$ cat src/rtl/weight_load_ctrl.sv
// weight_load_ctrl: sequences 16-bit weight beats into the per-layer weight buffer.
// Optional idle watchdog is built in when WEIGHT_LOAD_TIMEOUT_EN is defined.
module weight_load_ctrl #(
    parameter int DATA_W   = 16,
    parameter int L1_WORDS = 216,
    parameter int L8_WORDS = 576,
    parameter int L7_WORDS = 400
`ifdef WEIGHT_LOAD_TIMEOUT_EN
    ,
    parameter int TIMEOUT  = 1023
`endif
) (
    input  logic              clk,
    input  logic              rst,
    input  logic              start,
    input  logic [2:0]        layer_sel,
    input  logic              abort,
    input  logic              w_valid,
    input  logic [DATA_W-1:0] w_data,
    output logic              w_ready,
    output logic              write_weight_signal,
    output logic [DATA_W-1:0] write_weight_data,
    output logic [15:0]       write_weight_addr,
    output logic [3:0]        weight_fsm_cs,
    output logic              weight_store_done,
    output logic              rd_allow,
    output logic              cmd_err,
    output logic              timeout_err
);

    typedef enum logic [3:0] {
        S_IDLE   = 4'b0000,
        S_L1     = 4'b0001,
        S_L2     = 4'b0010,
        S_L4     = 4'b0011,
        S_L5     = 4'b0100,
        S_L7     = 4'b0101,
        S_FINISH = 4'b1111
    } state_t;

    state_t     state, state_nxt;
    logic [9:0] word_cnt, word_cnt_nxt;
    logic [2:0] grp_cnt, grp_cnt_nxt;
    logic       abort_pend, abort_pend_nxt;
    logic       cmd_err_nxt;
    logic       in_load, abort_eff, beat;

    function automatic logic [9:0] last_word(input state_t s);
        case (s)
            S_L1:    last_word = 10'(L1_WORDS - 1);
            S_L7:    last_word = 10'(L7_WORDS - 1);
            default: last_word = 10'(L8_WORDS - 1);
        endcase
    endfunction

    function automatic logic [2:0] grp_last(input state_t s);
        grp_last = (s == S_L1) ? 3'd2 : 3'd7;
    endfunction

    assign in_load   = (state == S_L1) || (state == S_L2) || (state == S_L4) ||
                       (state == S_L5) || (state == S_L7);
    assign abort_eff = in_load && (abort || abort_pend);
    // A pending abort at a group boundary refuses further beats so no partial group is started.
    assign w_ready   = in_load && !(abort_eff && (grp_cnt == 3'd0));
    assign beat      = w_valid && w_ready;

    assign write_weight_signal = beat;
    assign write_weight_data   = beat ? w_data : '0;
    assign write_weight_addr   = 16'(word_cnt);
    assign weight_fsm_cs       = state;
    assign weight_store_done   = (state == S_FINISH);
    assign rd_allow            = (state == S_IDLE);

`ifdef WEIGHT_LOAD_TIMEOUT_EN
    logic [9:0] idle_cnt, idle_cnt_nxt;
    logic       timeout_nxt;

    always_ff @(posedge clk or posedge rst) begin
        if (rst) begin
            idle_cnt    <= '0;
            timeout_err <= 1'b0;
        end else begin
            idle_cnt    <= idle_cnt_nxt;
            timeout_err <= timeout_nxt;
        end
    end
`else
    assign timeout_err = 1'b0;
`endif

    always_ff @(posedge clk or posedge rst) begin
        if (rst) begin
            state      <= S_IDLE;
            word_cnt   <= '0;
            grp_cnt    <= '0;
            abort_pend <= 1'b0;
            cmd_err    <= 1'b0;
        end else begin
            state      <= state_nxt;
            word_cnt   <= word_cnt_nxt;
            grp_cnt    <= grp_cnt_nxt;
            abort_pend <= abort_pend_nxt;
            cmd_err    <= cmd_err_nxt;
        end
    end

    always_comb begin
        state_nxt      = state;
        word_cnt_nxt   = word_cnt;
        grp_cnt_nxt    = grp_cnt;
        abort_pend_nxt = 1'b0;
        cmd_err_nxt    = 1'b0;
`ifdef WEIGHT_LOAD_TIMEOUT_EN
        idle_cnt_nxt   = '0;
        timeout_nxt    = 1'b0;
`endif
        case (state)
            S_IDLE: begin
                if (start) begin
                    case (layer_sel)
                        3'd1:    state_nxt = S_L1;
                        3'd2:    state_nxt = S_L2;
                        3'd4:    state_nxt = S_L4;
                        3'd5:    state_nxt = S_L5;
                        3'd7:    state_nxt = S_L7;
                        default: cmd_err_nxt = 1'b1;
                    endcase
                end
            end
            S_L1, S_L2, S_L4, S_L5, S_L7: begin
                abort_pend_nxt = abort_eff;
                if (beat) begin
                    // Completion outranks a simultaneous abort.
                    if (word_cnt == last_word(state)) begin
                        state_nxt      = S_FINISH;
                        word_cnt_nxt   = '0;
                        grp_cnt_nxt    = '0;
                        abort_pend_nxt = 1'b0;
                    end else if (abort_eff && (grp_cnt == grp_last(state))) begin
                        state_nxt      = S_IDLE;
                        word_cnt_nxt   = '0;
                        grp_cnt_nxt    = '0;
                        abort_pend_nxt = 1'b0;
                    end else begin
                        word_cnt_nxt = word_cnt + 10'd1;
                        grp_cnt_nxt  = (grp_cnt == grp_last(state)) ? 3'd0 : grp_cnt + 3'd1;
                    end
                end else if (abort_eff && (grp_cnt == 3'd0)) begin
                    state_nxt      = S_IDLE;
                    word_cnt_nxt   = '0;
                    grp_cnt_nxt    = '0;
                    abort_pend_nxt = 1'b0;
                end
`ifdef WEIGHT_LOAD_TIMEOUT_EN
                else if (idle_cnt == 10'(TIMEOUT - 1)) begin
                    state_nxt      = S_IDLE;
                    word_cnt_nxt   = '0;
                    grp_cnt_nxt    = '0;
                    abort_pend_nxt = 1'b0;
                    timeout_nxt    = 1'b1;
                end else begin
                    idle_cnt_nxt = idle_cnt + 10'd1;
                end
`endif
            end
            S_FINISH: state_nxt = S_IDLE;
            default:  state_nxt = S_IDLE;
        endcase
    end

endmodule

$ cat config.mk
export PLATFORM = asap7
export DESIGN_NAME = weight_load_ctrl
export DESIGN_NICKNAME = d
export VERILOG_FILES = /design/src/rtl/weight_load_ctrl.sv
export SDC_FILE = /design/constraint.sdc
export NUM_CORES = 1
export LEC_CHECK = 0
export BUFFER_PORTS_ARGS = -buffer_cell BUFx2_ASAP7_75t_R
export CAP_MARGIN = 0
export CORE_MARGIN = 1
export CORE_UTILIZATION = 30
export CORNER = BC
export CTS_CLUSTER_DIAMETER = 40
export CTS_CLUSTER_SIZE = 8
export DETAILED_ROUTE_END_ITERATION = 12
export GPL_TIMING_DRIVEN = 0
export PLACE_DENSITY = 0.66
export SKIP_LAST_GASP = 1
export SLEW_MARGIN = 30
export SYNTH_ARGS = -nofsm -noshare
export SYNTH_HDL_FRONTEND = slang
export SYNTH_SLANG_ARGS = --single-unit
export TNS_END_PERCENT = 10
$ cat constraint.sdc
# times in ps, capacitances in fF
create_clock -name clk -period 296 [get_ports clk]
set_clock_uncertainty 5 [all_clocks]
set_input_delay 29.6 -clock clk [delete_from_list [all_inputs] [get_ports clk]]
set_output_delay 29.6 -clock clk [all_outputs]
set_load 2 [all_outputs]
==> results of run 1 <==
[cells by family after synthesis]
| group | Yosys count |
|---|---|
| DFF | 19 |
| buffers and inverters | 43 |
| xor gates and xnor gates | 3 |
| other | 2 |
| AOI/OAI and AO/OA | 38 |
| and+or+nand+nor | 88 |
[worst max path at each step]
stage,start,to,cells after the start
2_1_floorplan,weight_fsm_cs[3]$_DFFE_PP0P_,word_cnt[6]$_DFFE_PP0P_,7
3_3_place_gp,grp_cnt[1]$_DFFE_PP0P_,write_weight_data[0],9
3_5_place_dp,grp_cnt[1]$_DFFE_PP0P_,write_weight_data[14],9
4_1_cts,grp_cnt[1]$_DFFE_PP0P_,write_weight_data[3],9
5_1_grt,grp_cnt[0]$_DFFE_PP0P_,write_weight_data[14],10
6_report,grp_cnt[0]$_DFFE_PP0P_,write_weight_data[3],10
[power breakdown]
group          leakage, nW  switching [mW]  total [mW]  internal, mW
Sequential            2.05          0.0212       0.132         0.111
Clock                0.174          0.0309      0.0490        0.0181
Combinational         14.8           0.236       0.442         0.205
[per-layer routing]
metal / GRT usage / wire (microns) / up-vias
M3: 0.102 / 231 / 139
M1: - / - / 806
M4: 0.0204 / 60 / 34
M7: 0 / 0 / -
M2: 0.127 / 209 / 1034
M5: 0.0271 / 29 / 0
M6: 0 / 0 / 0
[cells in the final DEF, fill, tap and decap left out, drive strengths merged]
cell       count
AND2          21
AND3          17
AND4           7
AND5           1
AO21           8
AO22           2
AO31           2
AO32           2
AOI22          1
BUF           77
DFFASRHQN     19
INV           28
NAND2         10
NOR2           6
NOR3           1
OA21           5
OA211          7
OA31           4
OAI21          6
OAI22          1
OR2            4
OR3           12
OR4            6
OR5            3
TIEHI         19
TIELO          7
XNOR2          2
XOR2           1
[area by class of cell]
cell class	instances	area, sq um
buffer	15	1.28
timing repair buffer	58	4.23
multi-input combinational	129	13.4
tie	26	1.14
fill	430	45.2
inverter	28	1.41
clock buffer	4	0.292
tap	64	1.87
sequential	19	7.20
[registers in the layout, indices dropped and copies added, names as in the netlist]
register and count:
weight_fsm_cs 4, word_cnt 10, abort_pend 1, grp_cnt 3, cmd_err 1
[worst reg2reg max path, delay by kind of cell, from the launching register on]
family                 cells  stage delay (ps)
buffers and inverters      2               28
AOI/OAI and AO/OA          3               78
and+or+nand+nor            2               78
DFF                        1               45
[through the flow]
step	instances	power, mW	util	hold slack, ps
finish	343	0.623	0.405	10.9
global route	343	0.649	0.405	9.57
CTS	343	0.626	0.405	10.3
detailed placement	339	0.578	0.402	41.2
global placement	339	0.576	0.402	41.4
floorplan	217	0.487	-	36.1
==> impl_results.md, run 1 <==
- Status: complete, no violations
- Hold Crit Start: start
- Largest family of logic cells by synthesized area: simple AND/OR/NAND/NOR gates
- Post-synthesis average cell area: 0.121 sq um
- Kind of critical path: register to output pin
- Nets@finish: 304
- Chip height: ~11 microns
- Maximum vdd drop: 4.77 mV
- Cell area after layout: 30.8 sq um
- P&R area growth vs syn: 31.8%
- # hold bufs at CTS: 0
- Die area: 117 sq um
- CP required: 261 ps
- Cell variety after synth: 32
- Crit-path max FO: 10
- Most common cell in the netlist: INVx1
- Worst hold path type: primary input to register
- Placer congestion estimate: about 0.57
- Endpoint class of the critical path: output pin
- Fraction of the mapped netlist area in adder cells: 0
- Vias post-DR: 2013
- 1st-pass router iterations: 4
- Yosys top cell area share: 0.308
- RSZ-0062 raised after global routing: false
- Flop2flop setup slack: 60 ps
- Worst setup SP type: register
- Initial core utilization: 0.308
- Worst skew pair latency: 34 ps
- Yosys warnings: 1
- Mapped Area: between 20 and 25 sq um
- Final ANT Viol Nets: 0
- Worst path max stage delay: 42 ps
- Cts repair resizes: 0
- CTS Buf Count: 3
- HPWL Detailed: 445 microns
- CP delay by family, top: buffers and inverters
- Synth Flop Type: DFFASRHQNx1
- Worst-path cell chain: BUFx3 > AND3x1 > OA21x2 > OR3x1 > INVx2 > NAND2x1 > INVx2 > BUFx2 > AND2x2 > BUFx2
- Ys async rst share: 1.00
- Starting DRT DRC Count: 26
- Clock sinks: 19
- Setup TNS: 0 ps
- Place WS: roughly 55 ps
- IO buf count: 58
- Pin count of the biggest net entering global routing: 20
- Max Cap Viol: 0
- Cell Rows: 32
- Clk root buf: BUFx2
- Slack of the critical path: 12.7 ps
- Core area: 76.0 sq um
- Clock buffer depth: 2
- F_max: 3530 MHz
- Seq/Total Area, Yosys: 0.308
- Worst path buffer plus inverter count: 5
- Worst Reg-to-Reg Cells: 7
- Vias per cell: 5.87
- Hold endpoint: cmd_err$_DFF_PP0_
- GRT Total Usage: 0.0561
- Share of cells above drive strength 1: 0.459
- Post-synthesis xor/xnor area fraction: 0.0206
- Setup bufs post-CTS: 0
- Hold Crit Depth: 2
- Total gr overflow: 0
- Antenna cell count: 0
- First-pass GRT wire length: 877 microns
- Final hold violation count: 0
- Slew Viols, Final: 0
- Final worst path period share: 0.957
- Cells after synthesis: 193
- Clk pin slew, worst setup/hold paths: 24 ps
- Compound-cell area share of the yosys netlist: 0.207
- Post-synth top area cell: DFFASRHQNx1
- H-Tree Depth: 1
- WP data arrival: between 200 and 250 ps
- Worst slew pin tran: 116 ps
- Routed WL: around 530 microns
- Most frequent cells after synthesis: 23 x INVx1, 21 x AND2x2, 19 x DFFASRHQNx1
- FF+latch count, synth: 19
- Normalized max-slew margin: 0.638
- Placed Area: 30.5 sq um
- Synth area leaders: DFFASRHQNx1 31%, AND2x2 7.9%, AND3x1 6.4%
- Die W: about 11 microns
- PwrDens: 20200 nW/um^2
- FF-to-FF End: word_cnt[6]$_DFFE_PP0P_
- Leak pwr: 17.1 nW
- Reg-to-reg critical path startpoint: weight_fsm_cs[1]$_DFFE_PP0P_
- Final setup viols: 0
- Vias in the first global route: 1924
- # IOs: 66
- Post-synthesis simple-gate area fraction: 0.345
- Post-DR wirelength/cell: 1.55 microns
- Minimum clock period: approximately 280 ps
- CTS tree: done
- DR DRC count: 0
- Critical Path Slowest Stage Cell: DFFASRHQNx1
Power figures use the tool's default switching activity.
==> run 2: changes to the inputs <==
CORE_ASPECT_RATIO = 1.2   (was default)
==> run 2 against run 1 <==
Cell count up 1.7%. Sequential power about the same. Non-clock buffer count unchanged. Global-route usage up 0.053 points. Worst setup slack worse by 2.3 ps. Flip-flop and latch count unchanged. Power grew 0.15%. Critical path depth unchanged.
==> impl_results.md, run 2 (same netlist as run 1, synthesis figures left out) <==
- Status: complete, no violations
- Critical Path Slowest Stage Cell: DFFASRHQNx1
- Hold endpoint: cmd_err$_DFF_PP0_
- WP data arrival: approximately 250 ps
- Final ANT Viol Nets: 0
- Max reg flops: 10
- Cells after DPL: 345
- Core area: 75.5 sq um
- Maximum vdd drop: 3.02 mV
- Placer congestion estimate: 0.539
- Kind of critical path: register to output pin
- Hold Crit Start: start
- Slew Viols, Final: 0
- Vias per cell: 5.83
- Commonest non-fill, non-tap cell in the layout: BUFx2
- Final worst path period share: 0.965
- Crit-path max FO: 10
- Clk root buf: BUFx2
- Hold Crit Depth: 2
- Worst setup SP type: register
- Starting DRT DRC Count: 45
- H-Tree Depth: 1
- Cts repair resizes: 0
- PwrDens: 20100 nW/um^2
- First-pass GRT wire length: 851 microns
- RSZ-0062 raised after global routing: true
- Cell Rows: 35
- # IOs: 66
- Worst slew pin tran: 113 ps
- Share of cells above drive strength 1: 0.459
- Die area: approximately 120 sq um
- Vias post-DR: just over 2000
- Register area: 7.20 sq um
- Reg with most FFs: word_cnt
- Endpoint class of the critical path: output pin
- DR DRC count: 0
- Final hold violation count: 0
- GRT Total Usage: 0.0566
- Total gr overflow: 0
- IO buf count: 58
- Reg-to-reg critical path startpoint: weight_fsm_cs[1]$_DFFE_PP0P_
- Nets@finish: 304
- Clk pin slew, worst setup/hold paths: 24 ps
- Crit path from: grp_cnt[0]$_DFFE_PP0P_
- Area of the multi-input gates: 13.4 sq um
- Core Util, Final: 0.411
- Post-DR wirelength/cell: 1.56 microns
- CTS Buf Count: 3
- Fin cells: 349
- Max Cap Viol: 0
- F_max: 3500 MHz
- Fill cells: 414
- HPWL Detailed: roughly 460 microns
- P&R area growth vs syn: 32.5%
- CP required: 261 ps
- Most frequent cells in the layout: 72 x BUFx2, 23 x INVx1, 21 x AND2x2, 19 x DFFASRHQNx1, 19 x TIEHIx1
- Initial core utilization: 0.310
- Clock sinks: 19
- FF-to-FF End: word_cnt[6]$_DFFE_PP0P_
- Final hold slack: 11.7 ps
- Worst-path cell chain: BUFx3 > AND3x1 > OA21x2 > OR3x1 > INVx2 > NAND2x1 > INVx2 > BUFx2 > AND2x2 > BUFx2
- Chip height: ~12 microns
- Setup bufs post-CTS: 0
- Minimum clock period: ~290 ps
- Worst hold path type: primary input to register
- Worst path max stage delay: 42 ps
- # hold bufs at CTS: 0
- Flop2flop setup slack: 62 ps
- 1st-pass router iterations: 4
- Leak pwr: 17.1 nW
- Clock buffer depth: 2
- Worst skew pair latency: 34 ps
- Pin count of the biggest net entering global routing: 20
- Vias in the first global route: 1969
- Worst Reg-to-Reg Cells: 7
- Routed WL: 544 microns
- Die W: 10.1 microns
- Final setup viols: 0
- Normalized max-slew margin: 0.647
- Antenna cell count: 0
- CTS tree: done
-- run 2: cell counts in the layout (fill, tap and decap cells not counted) --
Identical to the previous run, type by type.
-- run 2: critical path, delay by kind of cell, from the launching register on --
kind	cells	cell delay, ps
AOI/OAI and AO/OA	1	19
buffers and inverters	5	83
DFF	1	42
and+or+nand+nor	4	70
-- run 2: how the worst max path moves through the flow --
stage	endpoint	slack [ps]	cells past startpoint
global placement	write_weight_data[11]	53	10
global route	write_weight_data[10]	-0.7	10
detailed placement	write_weight_data[3]	53	10
finish	write_weight_data[5]	10	10
floorplan	word_cnt[6]$_DFFE_PP0P_	75	7
CTS	write_weight_data[5]	11	10
-- run 2: layout make-up --
type,instances,share of cell area
Buffer,15,0.0414
Clock buffer,4,0.00940
Inverter,28,0.0456
Multi-Input combinational cell,129,0.433
Sequential cell,19,0.232
Tap cell,70,0.0658
Tie cell,26,0.0367
Timing Repair Buffer,58,0.136
-- run 2: metrics by stage --
| step | setup TNS (ps) | setup slack [ps] | total power, mW | instance area [sq um] |
|---|---|---|---|---|
| final | 0 | 10.4 | 0.624 | 31.0 |
| after global routing | -2.85 | -0.704 | 0.649 | 31.0 |
| after CTS | 0 | 11.1 | 0.626 | 31.0 |
| after detailed placement | 0 | 52.9 | 0.578 | 30.7 |
| after global placement | 0 | 53.2 | 0.575 | 30.7 |
| after floorplan | 0 | 75.1 | 0.487 | 24.5 |
-- run 2: where the power goes --
part	switching [mW]	internal [mW]
sequential	0.0211	0.111
clock	0.0305	0.0181
combinational	0.238	0.205
-- run 2: routing by layer --
metal	global-route usage	routed length (microns)	vias to the layer above	share of wire
M7	0	0	-	0
M6	0	0	0	0
M5	0.0178	16	0	0.029
M4	0.0352	75	24	0.14
M3	0.121	271	133	0.50
M2	0.102	180	1071	0.33
M1	-	-	806	-
==> run 3: changes to the inputs <==
--- a/config.mk
+++ b/config.mk
@@ -8,5 +8,5 @@
 export BUFFER_PORTS_ARGS = -buffer_cell BUFx2_ASAP7_75t_R
 export CAP_MARGIN = 0
-export CORE_ASPECT_RATIO = 1.2
+export CORE_ASPECT_RATIO = 0.6
 export CORE_MARGIN = 1
 export CORE_UTILIZATION = 30
@@ -16,4 +16,5 @@
 export DETAILED_ROUTE_END_ITERATION = 12
 export GPL_TIMING_DRIVEN = 0
+export HOLD_SLACK_MARGIN = 15.0
 export PLACE_DENSITY = 0.66
 export SKIP_LAST_GASP = 1
--- a/constraint.sdc
+++ b/constraint.sdc
@@ -4,3 +4,3 @@
 set_input_delay 29.6 -clock clk [delete_from_list [all_inputs] [get_ports clk]]
 set_output_delay 29.6 -clock clk [all_outputs]
-set_load 2 [all_outputs]
+set_load 10 [all_outputs]
==> run 3 against run 2 <==
Combinational power is 35% higher. Wire length is 4.4% higher. Clock power is 24% higher. Critical path depth stayed put. Largest power group unchanged. Clock-buffer cell count stayed put. Critical path type unchanged. Cell count is 4.3% lower. Largest cell class unchanged. Design area is 0.19% lower. Fmax is 0.48% lower. Register-to-register slack worse by 5 ps. Non-clock buffer count is 5 higher.
==> impl_results.md, run 3 (same netlist as run 1, synthesis figures left out) <==
- Sw frac: 0.547
- Combinational cell fraction of total power: 0.757
- CTS Buf Count: 3
- Worst skew pair latency: 39 ps
- GRT Total Usage: 0.0578
- P&R area growth vs syn: 32.3%
- Critical Path Slowest Stage Cell: DFFASRHQNx1
- Worst path buffer plus inverter count: 5
- Total gr overflow: 0
- Power Total: 0.791 mW
- # IOs: 66
- Crit-path max FO: 10
- Max Cap Viol: 0
- Final setup viols: 0
- Commonest non-fill, non-tap cell in the layout: BUFx2
- Setup TNS: 0 ps
- Reg with most FFs: word_cnt
- Final hold slack: 13.4 ps
- HPWL Detailed: 468 microns
- Max reg flops: 10
- Initial core utilization: 0.306
- Die W: 13.4 microns
- Worst hold path type: primary input to async pin
- Nets@finish: 309
- Worst path max stage delay: 41 ps
- Pint: 0.358 mW
- First-pass GRT wire length: 883 microns
- Share of cells above drive strength 1: 0.468
- Worst slew pin tran: 124 ps
- Maximum vdd drop: approximately 4.2 mV
- 1st-pass router iterations: 4
- CP required: 261 ps
- Final ANT Viol Nets: 0
- RSZ-0062 raised after global routing: false
- Starting DRT DRC Count: 25
- CP delay by family, top: buffers and inverters
- Routed WL: 568 microns
- Post-DR wirelength/cell: 1.70 microns
- Core area: 76.5 sq um
- Normalized max-slew margin: 0.612
- Kind of critical path: register to output pin
- Most frequent cells in the layout: 69 x BUFx2, 23 x INVx1, 21 x AND2x2, 19 x DFFASRHQNx1, 19 x TIEHIx1
- Final worst path period share: 0.969
- Chip height: 8.84 microns
- Clk pin slew, worst setup/hold paths: 17 ps
- Sequential Power Share: 0.166
- Minimum clock period: 287 ps
- Leak pwr: between 15 and 20 nW
- Pin count of the biggest net entering global routing: 20
- Worst-path cell chain: BUFx3 > AND3x1 > OA21x2 > OR3x1 > INVx2 > NAND2x1 > INVx2 > BUFx3 > AND2x2 > BUFx2
- Clock buffer depth: 2
- Placer congestion estimate: 0.549
- H-Tree Depth: 1
- Final hold violation count: 0
- Worst setup SP type: register
- Antenna cell count: 0
- Vias per cell: 6.44
- Vias post-DR: 2150
- Cell Rows: 25
- Status: complete, no violations
- Die area: 118 sq um
- Vias in the first global route: 1897
- DR DRC count: 0
- Clock power frac: 0.077
- Net Sw Power: 0.432 mW
- IO buf count: slightly below 60
- Endpoint class of the critical path: output pin
- Slew Viols, Final: 0
- CTS tree: done
- PwrDens: 25500 nW/um^2
- Clk root buf: BUFx4
- F_max: ~3500 MHz
- Clock sinks: 19
- WP data arrival: 252 ps
## run 3: worst register-to-register path, delay by kind of cell, from the launching register on
family / cells / stage delay [ps]
AND/OR/NAND/NOR: 2 / 80
AO/OA/AOI/OAI: 3 / 79
buffers and inverters: 2 / 27
flip-flops: 1 / 43
## run 3: cell type report
type                    count  area [sq um]
well taps                  50          1.46
repair buffers             63          4.64
clock buffers               4         0.379
multi-input cells         129          13.4
inverters                  28          1.41
fillers                   409          45.6
tie cells                  26          1.14
flip-flops and latches     19          7.20
plain buffers              15          1.31
## run 3: worst paths after layout
check	startpoint	to	slack (ps)	cells past startpoint
worst min register to register	word_cnt[7]$_DFFE_PP0P_	word_cnt[7]$_DFFE_PP0P_	52	2
worst max register to register	weight_fsm_cs[3]$_DFFE_PP0P_	word_cnt[6]$_DFFE_PP0P_	57	7
worst max-delay path	grp_cnt[0]$_DFFE_PP0P_	write_weight_data[3]	9	10
max in group asynchronous	rst	word_cnt[5]$_DFFE_PP0P_	253	2
min in group clk	layer_sel[0]	cmd_err$_DFF_PP0_	17	3
worst min-delay path	rst	word_cnt[1]$_DFFE_PP0P_	13	2
## run 3: power groups by stage
stage / logic [mW] / clock network (mW) / registers (mW)
final: 0.599 / 0.0605 / 0.132
after CTS: 0.587 / 0.0614 / 0.132
after floorplan: 0.494 / 0 / 0.132
after detailed placement: 0.584 / 0 / 0.135
after global placement: 0.582 / 0 / 0.134
after global routing: 0.619 / 0.0644 / 0.133
## run 3: what timing repair did
item                                    4_1_cts  5_1_grt
endpoints found under the setup margin       16       16
setup buffers                                 0        3
hold buffers                                  2        0
hold endpoints to repair                      2        0
gates resized for setup                       1        1
## run 3: layer usage
metal	wire length [microns]	global-route usage	share of wire
M2	246	0.147	0.43
M3	219	0.0950	0.39
M4	64	0.0237	0.11
M5	37	0.0175	0.065
M6	0	0	0
M7	0	0	0
## run 3: metrics by stage
| step | utilization | instance area, sq um | worst slack (ps) | cells |
|---|---|---|---|---|
| finish | 0.404 | 31.0 | 9.04 | 334 |
| global route | 0.404 | 31.0 | 1.50 | 334 |
| detailed placement | 0.394 | 30.1 | 42.6 | 325 |
| global placement | 0.394 | 30.1 | 42.8 | 325 |
| CTS | 0.401 | 30.7 | -1.02 | 331 |
| floorplan | - | 24.5 | 31.8 | 217 |
